**src/rtl/pn9_burst_ctrl.sv**
```systemverilog
// pn9_burst_ctrl: runs one burst of PN9 words from an external LFSR datapath,
// buffering them in a small FIFO with a last-word tag and a valid/ready output.
// The datapath cannot stall, so backpressure that fills the FIFO is an
// overrun error that ends the burst.
// Optional: define PN9_BURST_CNT_EN to add a 16-bit completed-burst counter
// output (burst_cnt).
module pn9_burst_ctrl #(
    parameter int BURST_W    = 12,
    parameter int FIFO_DEPTH = 4
) (
    input  logic               clk,
    input  logic               reset,
    input  logic               start,
    input  logic               abort,
    input  logic [BURST_W-1:0] burst_len,
    input  logic               mode_sel,
    output logic               busy,
    output logic               done,
    output logic               overrun,
    output logic               pn_enable,
    output logic               pn_mode,
    input  logic [15:0]        pn_data,
    output logic [15:0]        out_data,
    output logic               out_valid,
    input  logic               out_ready,
    output logic               out_last
`ifdef PN9_BURST_CNT_EN
    ,
    output logic [15:0]        burst_cnt
`endif
);

    localparam int AW = (FIFO_DEPTH > 1) ? $clog2(FIFO_DEPTH) : 1;
    localparam int CW = AW + 1;

    typedef enum logic [1:0] {
        ST_IDLE  = 2'd0,
        ST_RUN   = 2'd1,
        ST_DRAIN = 2'd2
    } state_t;

    state_t             state_q,     state_d;
    logic [BURST_W-1:0] remaining_q, remaining_d;
    logic               pn_enable_q, pn_enable_d;
    logic               pn_mode_q,   pn_mode_d;
    logic               done_q,      done_d;
    logic               overrun_q,   overrun_d;
    logic [AW-1:0]      wr_ptr_q,    wr_ptr_d;
    logic [AW-1:0]      rd_ptr_q,    rd_ptr_d;
    logic [CW-1:0]      count_q,     count_d;
`ifdef PN9_BURST_CNT_EN
    logic [15:0]        burst_cnt_q, burst_cnt_d;
`endif

    // Word storage; no reset needed since head is masked while empty.
    logic [15:0] data_mem [FIFO_DEPTH];
    logic        last_mem [FIFO_DEPTH];

    logic push;
    logic pop;
    logic full;
    logic ovf;
    logic wr_en;
    logic push_last;

    // FIFO handshake and error detection. The first RUN cycle only raises
    // pn_enable, so words are taken only once the datapath is running.
    always_comb begin
        push      = (state_q == ST_RUN) && pn_enable_q;
        pop       = (count_q != '0) && out_ready;
        full      = (count_q == CW'(FIFO_DEPTH));
        ovf       = push && full && !pop;
        wr_en     = push && !ovf && !abort;
        push_last = (remaining_q == BURST_W'(1));
    end

    // Next-state logic: abort, then overrun, then normal sequencing.
    always_comb begin
        state_d     = state_q;
        remaining_d = remaining_q;
        pn_enable_d = pn_enable_q;
        pn_mode_d   = pn_mode_q;
        done_d      = 1'b0;
        overrun_d   = overrun_q;
        wr_ptr_d    = wr_ptr_q;
        rd_ptr_d    = rd_ptr_q;
        count_d     = count_q;

        if (abort) begin
            state_d     = ST_IDLE;
            pn_enable_d = 1'b0;
            wr_ptr_d    = '0;
            rd_ptr_d    = '0;
            count_d     = '0;
        end else if (ovf) begin
            overrun_d   = 1'b1;
            state_d     = ST_IDLE;
            pn_enable_d = 1'b0;
            wr_ptr_d    = '0;
            rd_ptr_d    = '0;
            count_d     = '0;
        end else begin
            wr_ptr_d = wr_ptr_q + AW'(wr_en);
            rd_ptr_d = rd_ptr_q + AW'(pop);
            count_d  = count_q + CW'(wr_en) - CW'(pop);

            case (state_q)
                ST_IDLE: begin
                    pn_enable_d = 1'b0;
                    if (start) begin
                        remaining_d = burst_len;
                        pn_mode_d   = mode_sel;
                        overrun_d   = 1'b0;
                        if (burst_len == '0) begin
                            done_d = 1'b1;
                        end else begin
                            state_d = ST_RUN;
                        end
                    end
                end
                ST_RUN: begin
                    if (!pn_enable_q) begin
                        pn_enable_d = 1'b1;
                    end else begin
                        if (remaining_q != '0) begin
                            remaining_d = remaining_q - BURST_W'(1);
                        end
                        if (remaining_q <= BURST_W'(1)) begin
                            state_d     = ST_DRAIN;
                            pn_enable_d = 1'b0;
                        end
                    end
                end
                ST_DRAIN: begin
                    pn_enable_d = 1'b0;
                    if (count_q == '0) begin
                        done_d  = 1'b1;
                        state_d = ST_IDLE;
                    end
                end
                default: begin
                    state_d     = ST_IDLE;
                    pn_enable_d = 1'b0;
                end
            endcase
        end
    end

`ifdef PN9_BURST_CNT_EN
    // Count every completed burst, wrapping at 16 bits.
    always_comb begin
        burst_cnt_d = burst_cnt_q + 16'(done_d);
    end
`endif

    // Control and pointer registers with synchronous reset.
    always_ff @(posedge clk) begin
        if (reset) begin
            state_q     <= ST_IDLE;
            remaining_q <= '0;
            pn_enable_q <= 1'b0;
            pn_mode_q   <= 1'b0;
            done_q      <= 1'b0;
            overrun_q   <= 1'b0;
            wr_ptr_q    <= '0;
            rd_ptr_q    <= '0;
            count_q     <= '0;
`ifdef PN9_BURST_CNT_EN
            burst_cnt_q <= '0;
`endif
        end else begin
            state_q     <= state_d;
            remaining_q <= remaining_d;
            pn_enable_q <= pn_enable_d;
            pn_mode_q   <= pn_mode_d;
            done_q      <= done_d;
            overrun_q   <= overrun_d;
            wr_ptr_q    <= wr_ptr_d;
            rd_ptr_q    <= rd_ptr_d;
            count_q     <= count_d;
`ifdef PN9_BURST_CNT_EN
            burst_cnt_q <= burst_cnt_d;
`endif
        end
    end

    // Word store: capture the presented datapath word and its last tag.
    always_ff @(posedge clk) begin
        if (!reset && wr_en) begin
            data_mem[wr_ptr_q] <= pn_data;
            last_mem[wr_ptr_q] <= push_last;
        end
    end

    assign busy      = (state_q != ST_IDLE);
    assign done      = done_q;
    assign overrun   = overrun_q;
    assign pn_enable = pn_enable_q;
    assign pn_mode   = pn_mode_q;
    assign out_valid = (count_q != '0);
    assign out_data  = out_valid ? data_mem[rd_ptr_q] : 16'h0000;
    assign out_last  = out_valid ? last_mem[rd_ptr_q] : 1'b0;
`ifdef PN9_BURST_CNT_EN
    assign burst_cnt = burst_cnt_q;
`endif

endmodule

```
**config.mk**
```make
export PLATFORM = ihp-sg13g2
export DESIGN_NAME = pn9_burst_ctrl
export DESIGN_NICKNAME = d
export VERILOG_FILES = /design/src/rtl/pn9_burst_ctrl.sv
export SDC_FILE = /design/constraint.sdc
export NUM_CORES = 1
export LEC_CHECK = 0
export BUFFER_PORTS_ARGS = -buffer_cell sg13g2_buf_2
export CAP_MARGIN = 5
export CORE_UTILIZATION = 45
export CTS_CLUSTER_DIAMETER = 150
export DETAILED_ROUTE_END_ITERATION = 16
export PLACE_DENSITY = 0.76
export RECOVER_POWER = 100
export SYNTH_ARGS = -nofsm -noshare
export SYNTH_HDL_FRONTEND = slang
export SYNTH_SLANG_ARGS = --single-unit
```
**constraint.sdc**
```tcl
create_clock -name clk -period 1.6 [get_ports clk]
set_input_delay 0.16 -clock clk [delete_from_list [all_inputs] [get_ports clk]]
set_output_delay 0.16 -clock clk [all_outputs]
set_load 0.1 [all_outputs]
```
==> qor.yml, run 1 <==
sta:
  setup_tns_ps: 0
  grt_setup_unrepaired: "false"
  timing.final.crit_period_ps: 1493
  fanout_violations: 1
  hold_slack_ps: 15.68
  max_clock_freq_ghz: 0.6697
  fin_crit_sh_pct: 93.33
  worstMarginPinSlew_ps: 442.7
  relSlewSlack_pct: 82.34
  hold_viol_final: 0
  slew_viol_final: 0
  finalSetupViolations: 0
  finClkSkew_ps: 3.182
cts:
  clk_pin_slew_worst_paths_ps: 40
  clkSinkCount: 93
  cts_buffers: 17
  cts_setup_buffers: 0
  cts_tree: "built"
  cts_buffer_depth: 2
  clock-root-buffer: "buf_4"
  clk_latency_ps: 340
  htree_levels: 4
synthesis:
  synth_warnings: 1
  synth_common_cells: "dfrbpq_1 (93), mux2_1 (59), nor2_1 (24)"
  yosysMostFrequentCell: "dfrbpq_1"
  synthCells: 405
  netlist.top_cell.by_area: "dfrbpq_1"
  synth_area_per_cell_sq_um: 21.30
  synthFlopType: "dfrbpq_1"
  yosys_register_bits: 93
  synth-seq-area-share_pct: 52.82
  yosys.area.top_type_share_pct: 52.82
  syn_area_sq_um: 8626
  synthTopCellsByArea: "dfrbpq_1 (53%), mux2_1 (12%), mux4_1 (7.5%), nor3_1 (2.1%), nor2_1 (2.0%)"
  yosys.cell_types.count: 36
floorplan:
  dieArea_sq_um: 30080
  num_rows: 36
  chipWidth_microns: 173.5
  tapCellCount: 0
  start_util_pct: 46.01
  die_h_microns: 173.5
  core-area_sq_um: 18750
  io_pins: 57
setup_path:
  arrival_ps: 1330
  crit_chain: "buf_1 > mux4_1 > and2_1 > buf_2"
  cp-end-kind: "primary output"
  cp.required_ps: 1440
  critPathLaunchType: "register"
  critical-path-top-delay-family: "buffers and inverters"
  slowest_stage: "buf_1"
  path_buf_inv: 2
  crit_type: "reg -> out"
  crit_fanout: 8
  cpPeakStageDelay_ps: 280
power_and_ir_drop:
  leakage_uw: 0.5808
  pwr-share-comb_pct: 5.5
  p_per_area_nw_per_um2: 485.3
  intPower_uw: 4195
  peakVddDrop_uv: 9140
  total_power_uw: 4985
  pwr-share-clk_pct: 29.0
  p_sw_uw: 788.9
  switching_share_pct: 15.83
  pwr-share-seq_pct: 65.5
grt:
  grt_antenna_before_repair: 0
  grt_pass1_wl_microns: 24210
  grt_max_degree: 17
  grt.overflow.total: 0
  first_global_vias: 3687
  grt.total_usage_pct: 6.956
placed_design:
  port_buffers: 56
  dp_hpwl_microns: 11920
  gp_congestion: 0.5079
  placed_area_sq_um: 9742
routing:
  drt_iter0_markers: 200
  wl_per_cell_microns: 25.98
  drc: 0
  first_pass_iters: 4
  vias: 3520
  drt_wl_total_microns: 15360
  viasPerCell: 5.956
  ant_nets: 0
finish:
  drive_gt1_share_pct: 14.89
  final_util_pct: 54.79
  syn_to_final_growth_pct: 19.08
  n_fill_cell: 1018
  num_antenna_cells: 0
  final_area_sq_um: 10270
  fin_nets: 612
status:
  status: "finished with violations"
  violations: "max-fanout violations"
job:
  cap_violations: 0
worst_hold_path:
  hp-class: "in -> reg"
-- through the flow --
step / setup WS [ps] / std cells
detailed placement: 102.1 / 559
CTS: 55.56 / 591
global route: 3.072 / 591
finish: 106.7 / 591
floorplan: 34.90 / 497
global placement: 182.9 / 559
-- final timing paths --
kind | from | end | slack [ps] | depth (start not counted)
setup reg to reg | state_q[1]$_SDFFE_PP0P_ | last_mem[3]$_DFFE_PP_ | 150 | 6
setup / recovery | rd_ptr_q[1]$_SDFF_PP0_ | out_data[7] | 110 | 4
hold reg to reg | last_mem[0]$_DFFE_PP_ | last_mem[0]$_DFFE_PP_ | 290 | 2
hold / removal | burst_len[11] | remaining_q[11]$_SDFFE_PP0P_ | 20 | 3
-- layout by cell type, fill, tap and decap left out, drive strengths merged --
cell type / n
a21oi: 15
a221oi: 5
a22oi: 6
and2: 19
and3: 1
and4: 1
buf: 123
dfrbpq: 93
inv: 14
mux2: 66
mux4: 17
nand2: 12
nand2b: 15
nand3: 12
nand3b: 3
nand4: 5
nor2: 25
nor2b: 2
nor3: 20
nor4: 9
o21ai: 19
or2: 3
or4: 9
tiehi: 93
xnor2: 1
xor2: 3
-- layer usage --
| metal | share of wire [%] | vias to the layer above | wire, microns | track usage (%) |
|---|---|---|---|---|
| Metal5 | 0 | - | 0 | 0 |
| Metal1 | - | 1826 | - | - |
| Metal3 | 44 | 64 | 6682 | 10.84 |
| Metal4 | 2.2 | 0 | 344 | 0 |
| Metal2 | 54 | 1630 | 8330 | 17.77 |
-- power groups by stage --
stage / Sequential [uW] / Combinational (uW) / Clock (uW)
floorplan: 3290 / 185 / 0
global placement: 3300 / 259 / 0
detailed placement: 3300 / 266 / 0
CTS: 3270 / 267 / 1470
global route: 3270 / 304 / 1560
finish: 3270 / 274 / 1440
-- flip-flops by register name, indices dropped and copies added, names as in the netlist --
name and flops:
count_q 3, wr_ptr_q 2, state_q 2, done 1, data_mem 64, pn_mode 1, overrun 1, remaining_q 12
last_mem 4, rd_ptr_q 2, pn_enable 1
-- timing repair --
item,4_1_cts,5_1_grt
gates resized for setup,4,5
hold endpoints to repair,0,0
endpoints found under the setup margin,16,22
pin swaps,0,0
hold buffers,0,0
-- cell type report --
type | instances | area [sq um] | area share [%]
inverters | 11 | 61.69 | 0.6006
tie cells | 93 | 675.0 | 6.571
multi-input cells | 268 | 3663 | 35.67
flip-flops and latches | 93 | 4558 | 44.37
clock buffers | 29 | 479.0 | 4.663
repair buffers | 94 | 818.3 | 7.967
clock inverters | 3 | 16.33 | 0.1590
-- worst reg2reg max path, stage delays in order, from the launching register on --
cell and delay [ps]:
dfrbpq_1 240, nand3b_1 220, nor2_2 190, nand2_1 120, nor4_2 150, buf_1 210
mux2_2 210
-- cells by family (layout without fill, tap and decap cells) --
family                 Yosys count  after routing  share of synthesized area (%)
AO/OA/AOI/OAI                   45             45                          5.235
XOR/XNOR                         4              4                         0.6731
buffers and inverters           43            137                          4.670
flip-flops                      93             93                          52.82
multiplexers                    83             83                          21.54
other                            1             93                        0.08414
AND/OR/NAND/NOR                136            136                          14.98
Power figures use the tool's default switching activity.
==> inputs of run 2 (changes only) <==
CTS_BUF_LIST = sg13g2_buf_8   (was not set)
==> run 2 against run 1 <==
Clock-buffer cell count shrank 12. Clock skew is essentially flat. Largest cell class unchanged. Register-to-register slack is essentially flat. Sequential share of layout area grew 0.22 points. Worst setup slack gained 9.9 ps. Global-route usage is essentially flat. Clock power is essentially flat. The run still ends with max-fanout violations unresolved. Cell area shrank 0.49%.
==> qor.yml, run 2 (same netlist as run 1, synthesis figures left out) <==
sta:
  grt_setup_unrepaired: "false"
  relSlewSlack_pct: 82.31  # about the same
  fin_crit_sh_pct: 92.71  # -0.62 points
  fanout_violations: 1  # unchanged
  worstMarginPinSlew_ps: 443.6  # +0.9060 ps
  max_clock_freq_ghz: 0.6741  # +0.67%
  slew_viol_final: 0  # unchanged
  finClkSkew_ps: 3.115  # -0.06678 ps
  timing.final.crit_period_ps: 1483  # -9.881 ps
  timing.final.ws_setup_ps: 116.6  # +9.881 ps
  finalSetupViolations: 0  # unchanged
  hold_viol_final: 0  # unchanged
  setup_tns_ps: 0  # unchanged
grt:
  grt_use_metal2_pct: 17.87  # +0.10 points
  grt.overflow.total: 0  # unchanged
  grt_busiest_layer: "Metal2"
  globalRoutemetal4Util_pct: 0  # unchanged
  gr-usage-metal3_pct: 10.84  # unchanged
  grt_antenna_before_repair: 0  # unchanged
  grt_max_degree: 17  # unchanged
  grt_pass1_wl_microns: 24240  # +0.15%
  first_global_vias: 3673  # -0.38%
  grt.total_usage_pct: 6.978  # +0.023 points
power_and_ir_drop:
  p_per_area_nw_per_um2: 484.4  # -0.19%
  total_power_uw: 4951  # -0.68%
  leakage_uw: 0.5830  # +0.38%
  peakVddDrop_uv: 10260  # +12%
placed_design:
  dp_hpwl_microns: 11920  # unchanged
  placed_area_sq_um: 9742  # unchanged
  port_buffers: 56  # unchanged
  gp_congestion: 0.5079  # unchanged
  pre_cts_slack_ps: 102.1  # unchanged
finish:
  num_antenna_cells: 0  # unchanged
  largest_reg_flops: 64  # unchanged
  n_fill_cell: 1022  # +0.39%
  fin_nets: 612  # unchanged
  regMostFlops: "data_mem"
  syn_to_final_growth_pct: 18.49
  mostFrequentLayoutCell: "tiehi"
  final_area_sq_um: 10220  # -0.49%
  seqCellArea_sq_um: 4558  # unchanged
  final_cell_mix: "tiehi (93), dfrbpq_1 (92), mux2_1 (59), buf_2 (54), buf_1 (40)"
  reg_top3: "data_mem x64, remaining_q x12, last_mem x4"
  multi_input_area_sq_um: 3663  # unchanged
  drive_gt1_share_pct: 14.55  # -0.34 points
routing:
  ant_nets: 0  # unchanged
  drc: 0  # unchanged
  first_pass_iters: 4  # unchanged
  wl_per_cell_microns: 26.05  # +0.25%
  wl_metal3_microns: 6650  # -0.48%
  drt_wl_total_microns: 15400  # +0.25%
  metal2_length_microns: 8523  # +2.3%
  viasPerCell: 5.909  # -0.80%
  wl_metal4_microns: 221  # -36%
  vias: 3492  # -0.80%
  drt_iter0_markers: 221  # +11%
cts:
  clk_latency_ps: 230  # -110 ps
  clock-root-buffer: "buf_8"
  htree_levels: 4  # unchanged
  cts_buffers: 17  # unchanged
  cts_buffer_depth: 2  # unchanged
  cts_tree: "built"
  clkSinkCount: 93  # unchanged
  clk_pin_slew_worst_paths_ps: 30  # about the same
  cts_setup_buffers: 0  # unchanged
setup_path:
  r2r_start: "state_q[1]$_SDFFE_PP0P_"
  crit_start: "rd_ptr_q[0]$_SDFF_PP0_"
  crit_fanout: 8  # unchanged
  r2r-end: "last_mem[3]$_DFFE_PP_"
  reg2reg_slack_ps: 150  # about the same
  critPathLaunchType: "register"
  arrival_ps: 1320  # about the same
  crit_end: "out_data[7]"
  crit_type: "reg -> out"
  r2r_cells: 6  # unchanged
  cp.required_ps: 1440  # about the same
  cp-end-kind: "primary output"
floorplan:
  num_rows: 36  # unchanged
  start_util_pct: 46.01  # unchanged
  core-area_sq_um: 18750  # unchanged
  dieArea_sq_um: 30080  # unchanged
  tapCellCount: 0  # unchanged
  die_h_microns: 173.5  # unchanged
  io_pins: 57  # unchanged
  chipWidth_microns: 173.5  # unchanged
worst_hold_path:
  hold_path_depth: 3  # unchanged
  hp-class: "in -> reg"
job:
  cap_violations: 0  # unchanged
status:
  status: "finished with violations"
  violations: "max-fanout violations"
-- run 2: cell count changes in the layout (fill, tap and decap cells not counted) --
| cell | change |
|---|---|
| buf_1 | -10 |
| buf_2 | +1 |
| buf_4 | -2 |
| buf_8 | -1 |
| inv_1 | +12 |
-- run 2: final cells by class --
cell class | count | share of cell area (%)
Timing Repair Buffer | 94 | 7.634
Clock inverter | 15 | 0.7989
Multi-Input combinational cell | 268 | 35.84
Tie cell | 93 | 6.604
Clock buffer | 17 | 3.923
Sequential cell | 93 | 44.59
Inverter | 11 | 0.6036
-- run 2: power by group --
part	internal (uW)	total, uW	switching [uW]
sequential	3240	3270	32.0
clock	802	1410	603
combinational	116	274	158
total	4160	4950	793
-- run 2: worst max-delay path, cell delays in order (launching register included) --
cell and delay [ps]:
dfrbpq_1 260, buf_2 270, mux4_1 280, and2_1 90, buf_2 200
-- run 2: repair_timing --
item	4_1_cts	5_1_grt
resized for setup	0	3
endpoints found under the setup margin	0	20
hold buffers	0	0
-- run 2: per-layer routing --
metal | up-vias | part of all wire (%)
Metal1 | 1825 | -
Metal2 | 1610 | 55
Metal3 | 57 | 43
Metal4 | 0 | 1.4
Metal5 | - | 0
-- run 2: how the worst min path moves through the flow --
stage	start	slack [ps]	endpoint
after floorplan	burst_len[11]	260	remaining_q[11]$_SDFFE_PP0P_
after global placement	last_mem[1]$_DFFE_PP_	280	last_mem[1]$_DFFE_PP_
after detailed placement	last_mem[0]$_DFFE_PP_	280	last_mem[0]$_DFFE_PP_
after CTS	burst_len[11]	120	remaining_q[11]$_SDFFE_PP0P_
after global routing	burst_len[11]	120	remaining_q[11]$_SDFFE_PP0P_
final	burst_len[11]	120	remaining_q[11]$_SDFFE_PP0P_
-- run 2: through the flow --
step / std cells / utilization [%] / hold WS, ps
after floorplan: 497 / - / 260.7
after global placement: 559 / 51.96 / 275.6
after detailed placement: 559 / 51.96 / 278.4
after CTS: 591 / 54.54 / 116.6
after global routing: 591 / 54.52 / 121.5
final: 591 / 54.52 / 122.8
==> inputs of run 3 (changes only) <==
clock period = 1.69 ns   (was 1.6 ns; I/O delays follow)
==> run 3 against run 2 <==
The flow still finishes with violations (max-fanout violations). Critical path depth did not move. Worst hold slack worse by 35 ps. Register-to-register slack gained 20 ps. Sequential share of layout area up 0.43 points. First-iteration DRC count decreased by 14%. Die area did not move. Routed wire length is 3.8% lower. Sequential power shrank 5%. Largest cell class unchanged. Largest power group unchanged.
==> qor.yml, run 3 (same netlist as run 1, synthesis figures left out) <==
sta:
  slew_viol_final: 0  # unchanged
  hold_viol_final: 0  # unchanged
  grt_setup_unrepaired: "false"
  worstMarginPinSlew_ps: 431.7  # -11.97 ps
  fin_crit_sh_pct: 92.62
  max_clock_freq_ghz: 0.6389
  finClkSkew_ps: 3.402  # +0.2871 ps
  relSlewSlack_pct: 82.78  # +0.48 points
  setup_tns_ps: 0  # unchanged
  timing.final.crit_period_ps: 1565
  fanout_violations: 1  # unchanged
  timing.final.ws_setup_ps: 124.7  # +8.110 ps
  finalSetupViolations: 0  # unchanged
finish:
  drive_gt1_share_pct: 14.38  # -0.17 points
  largest_reg_flops: 64  # unchanged
  fin_nets: 610  # -0.33%
  num_antenna_cells: 0  # unchanged
  fin_cells: 577  # -2.4%
  final_area_sq_um: 10120  # -0.99%
  final_cell_mix: "dfrbpq_1 (93), tiehi (93), mux2_1 (59), buf_2 (55), buf_1 (37)"
  syn_to_final_growth_pct: 17.31
  n_fill_cell: 1014  # -0.78%
  regMostFlops: "data_mem"
  reg_top3: "data_mem x64, remaining_q x12, last_mem x4"
worst_hold_path:
  hp-class: "in -> reg"
  min-delay-start: "reset"
cts:
  cts_setup_buffers: 0  # unchanged
  clk_pin_slew_worst_paths_ps: 30  # about the same
  cts_tree: "built"
  cts_buffer_depth: 2  # unchanged
  cts_buffers: 17  # unchanged
  clkSinkCount: 93  # unchanged
  clock-root-buffer: "buf_8"
  htree_levels: 4  # unchanged
  clk_latency_ps: 230  # about the same
placed_design:
  pre_cts_slack_ps: 230.9  # +128.8 ps
  placed_area_sq_um: 9734  # about the same
  gp_congestion: 0.5229  # +3.0%
  port_buffers: 56  # unchanged
  place_inst: 557  # -0.36%
  dp_hpwl_microns: 11640  # -2.3%
status:
  status: "finished with violations"
  violations: "max-fanout violations"
power_and_ir_drop:
  pwr-share-seq_pct: 67.0  # +0.9 points
  intPower_uw: 3914  # -5.9%
  pwr-share-clk_pct: 27.4  # -1.0 points
  leakage_uw: 0.5920  # +1.5%
  p_per_area_nw_per_um2: 456.6  # -5.7%
  switching_share_pct: 15.28  # -0.74 points
  pwr-share-comb_pct: 5.6  # about the same
  total_power_uw: 4620  # -6.7%
  p_sw_uw: 706.1  # -11%
  peakVddDrop_uv: 5850  # -43%
floorplan:
  dieArea_sq_um: 30080  # unchanged
  tapCellCount: 0  # unchanged
  core-area_sq_um: 18750  # unchanged
  start_util_pct: 46.01  # unchanged
  num_rows: 36  # unchanged
  chipWidth_microns: 173.5  # unchanged
  die_h_microns: 173.5  # unchanged
  io_pins: 57  # unchanged
setup_path:
  r2r_start: "state_q[1]$_SDFFE_PP0P_"
  crit_fanout: 8  # unchanged
  crit_start: "rd_ptr_q[0]$_SDFF_PP0_"
  critPathLaunchType: "register"
  crit_type: "reg -> out"
  cp.required_ps: 1520  # +80 ps
  cp-end-kind: "primary output"
  arrival_ps: 1400  # +80 ps
routing:
  first_pass_iters: 4  # unchanged
  vias: 3384  # -3.1%
  wl_per_cell_microns: 25.66  # -1.5%
  viasPerCell: 5.865  # -0.74%
  drt_wl_total_microns: 14800  # -3.8%
  drt_iter0_markers: 189  # -14%
  drc: 0  # unchanged
  ant_nets: 0  # unchanged
grt:
  grt_max_degree: 17  # unchanged
  grt_pass1_wl_microns: 23940  # -1.2%
  grt.total_usage_pct: 6.832  # -0.15 points
  first_global_vias: 3630  # -1.2%
  grt.overflow.total: 0  # unchanged
  grt_antenna_before_repair: 0  # unchanged
job:
  cap_violations: 0  # unchanged
## run 3: timing repair
action | 4_1_cts | 5_1_grt
endpoints found under the hold margin | 0 | 0
hold buffers | 0 | 0
endpoints found under the setup margin | 0 | 6
gates resized for setup | 0 | 1
## run 3: worst max-delay path, cell delays in order, from the launching register on
cell      delay, ps
dfrbpq_1        320
buf_2           280
mux4_1          290
and2_1           90
buf_2           190
## run 3: worst paths after layout
kind                               end  slack (ps)  cells past startpoint
max                        out_data[6]         120                      4
min               pn_mode$_SDFFE_PP0P_          90                      2
max reg2reg  data_mem[3][10]$_DFFE_PP_         170                      6
min reg2reg      last_mem[2]$_DFFE_PP_         290                      2
## run 3: final cells by class
| type | instances | area [sq um] | area share, % |
|---|---|---|---|
| repair buffers | 92 | 767.5 | 7.585 |
| multi-input cells | 268 | 3642 | 35.99 |
| clock buffers | 17 | 401.0 | 3.963 |
| tie cells | 93 | 675.0 | 6.670 |
| flip-flops and latches | 93 | 4556 | 45.02 |
| clock inverters | 3 | 16.33 | 0.1614 |
| inverters | 11 | 61.69 | 0.6096 |
## run 3: metal layers
metal   wire length (microns)  up-vias  share of wire, %  track usage (%)
Metal1                      -     1808                 -                -
Metal2                   8180     1537                55            17.71
Metal3                   6450       37                44            10.45
Metal4                    165        2               1.1                0
Metal5                      7        -             0.047                0
## run 3: through the flow
step | util (%) | hold WS, ps
2_1_floorplan | - | 262.2
3_3_place_gp | 51.93 | 272.6
3_5_place_dp | 51.93 | 278.1
4_1_cts | 54.15 | 78.12
5_1_grt | 53.98 | 75.45
6_report | 53.98 | 87.33
## run 3: power groups by stage
stage                     Sequential, uW  Combinational, uW  Clock (uW)
after floorplan                     3120                175           0
after global placement              3120                244           0
after detailed placement            3130                251           0
after CTS                           3100                252        1290
after global routing                3100                285        1370
final                               3100                257        1270
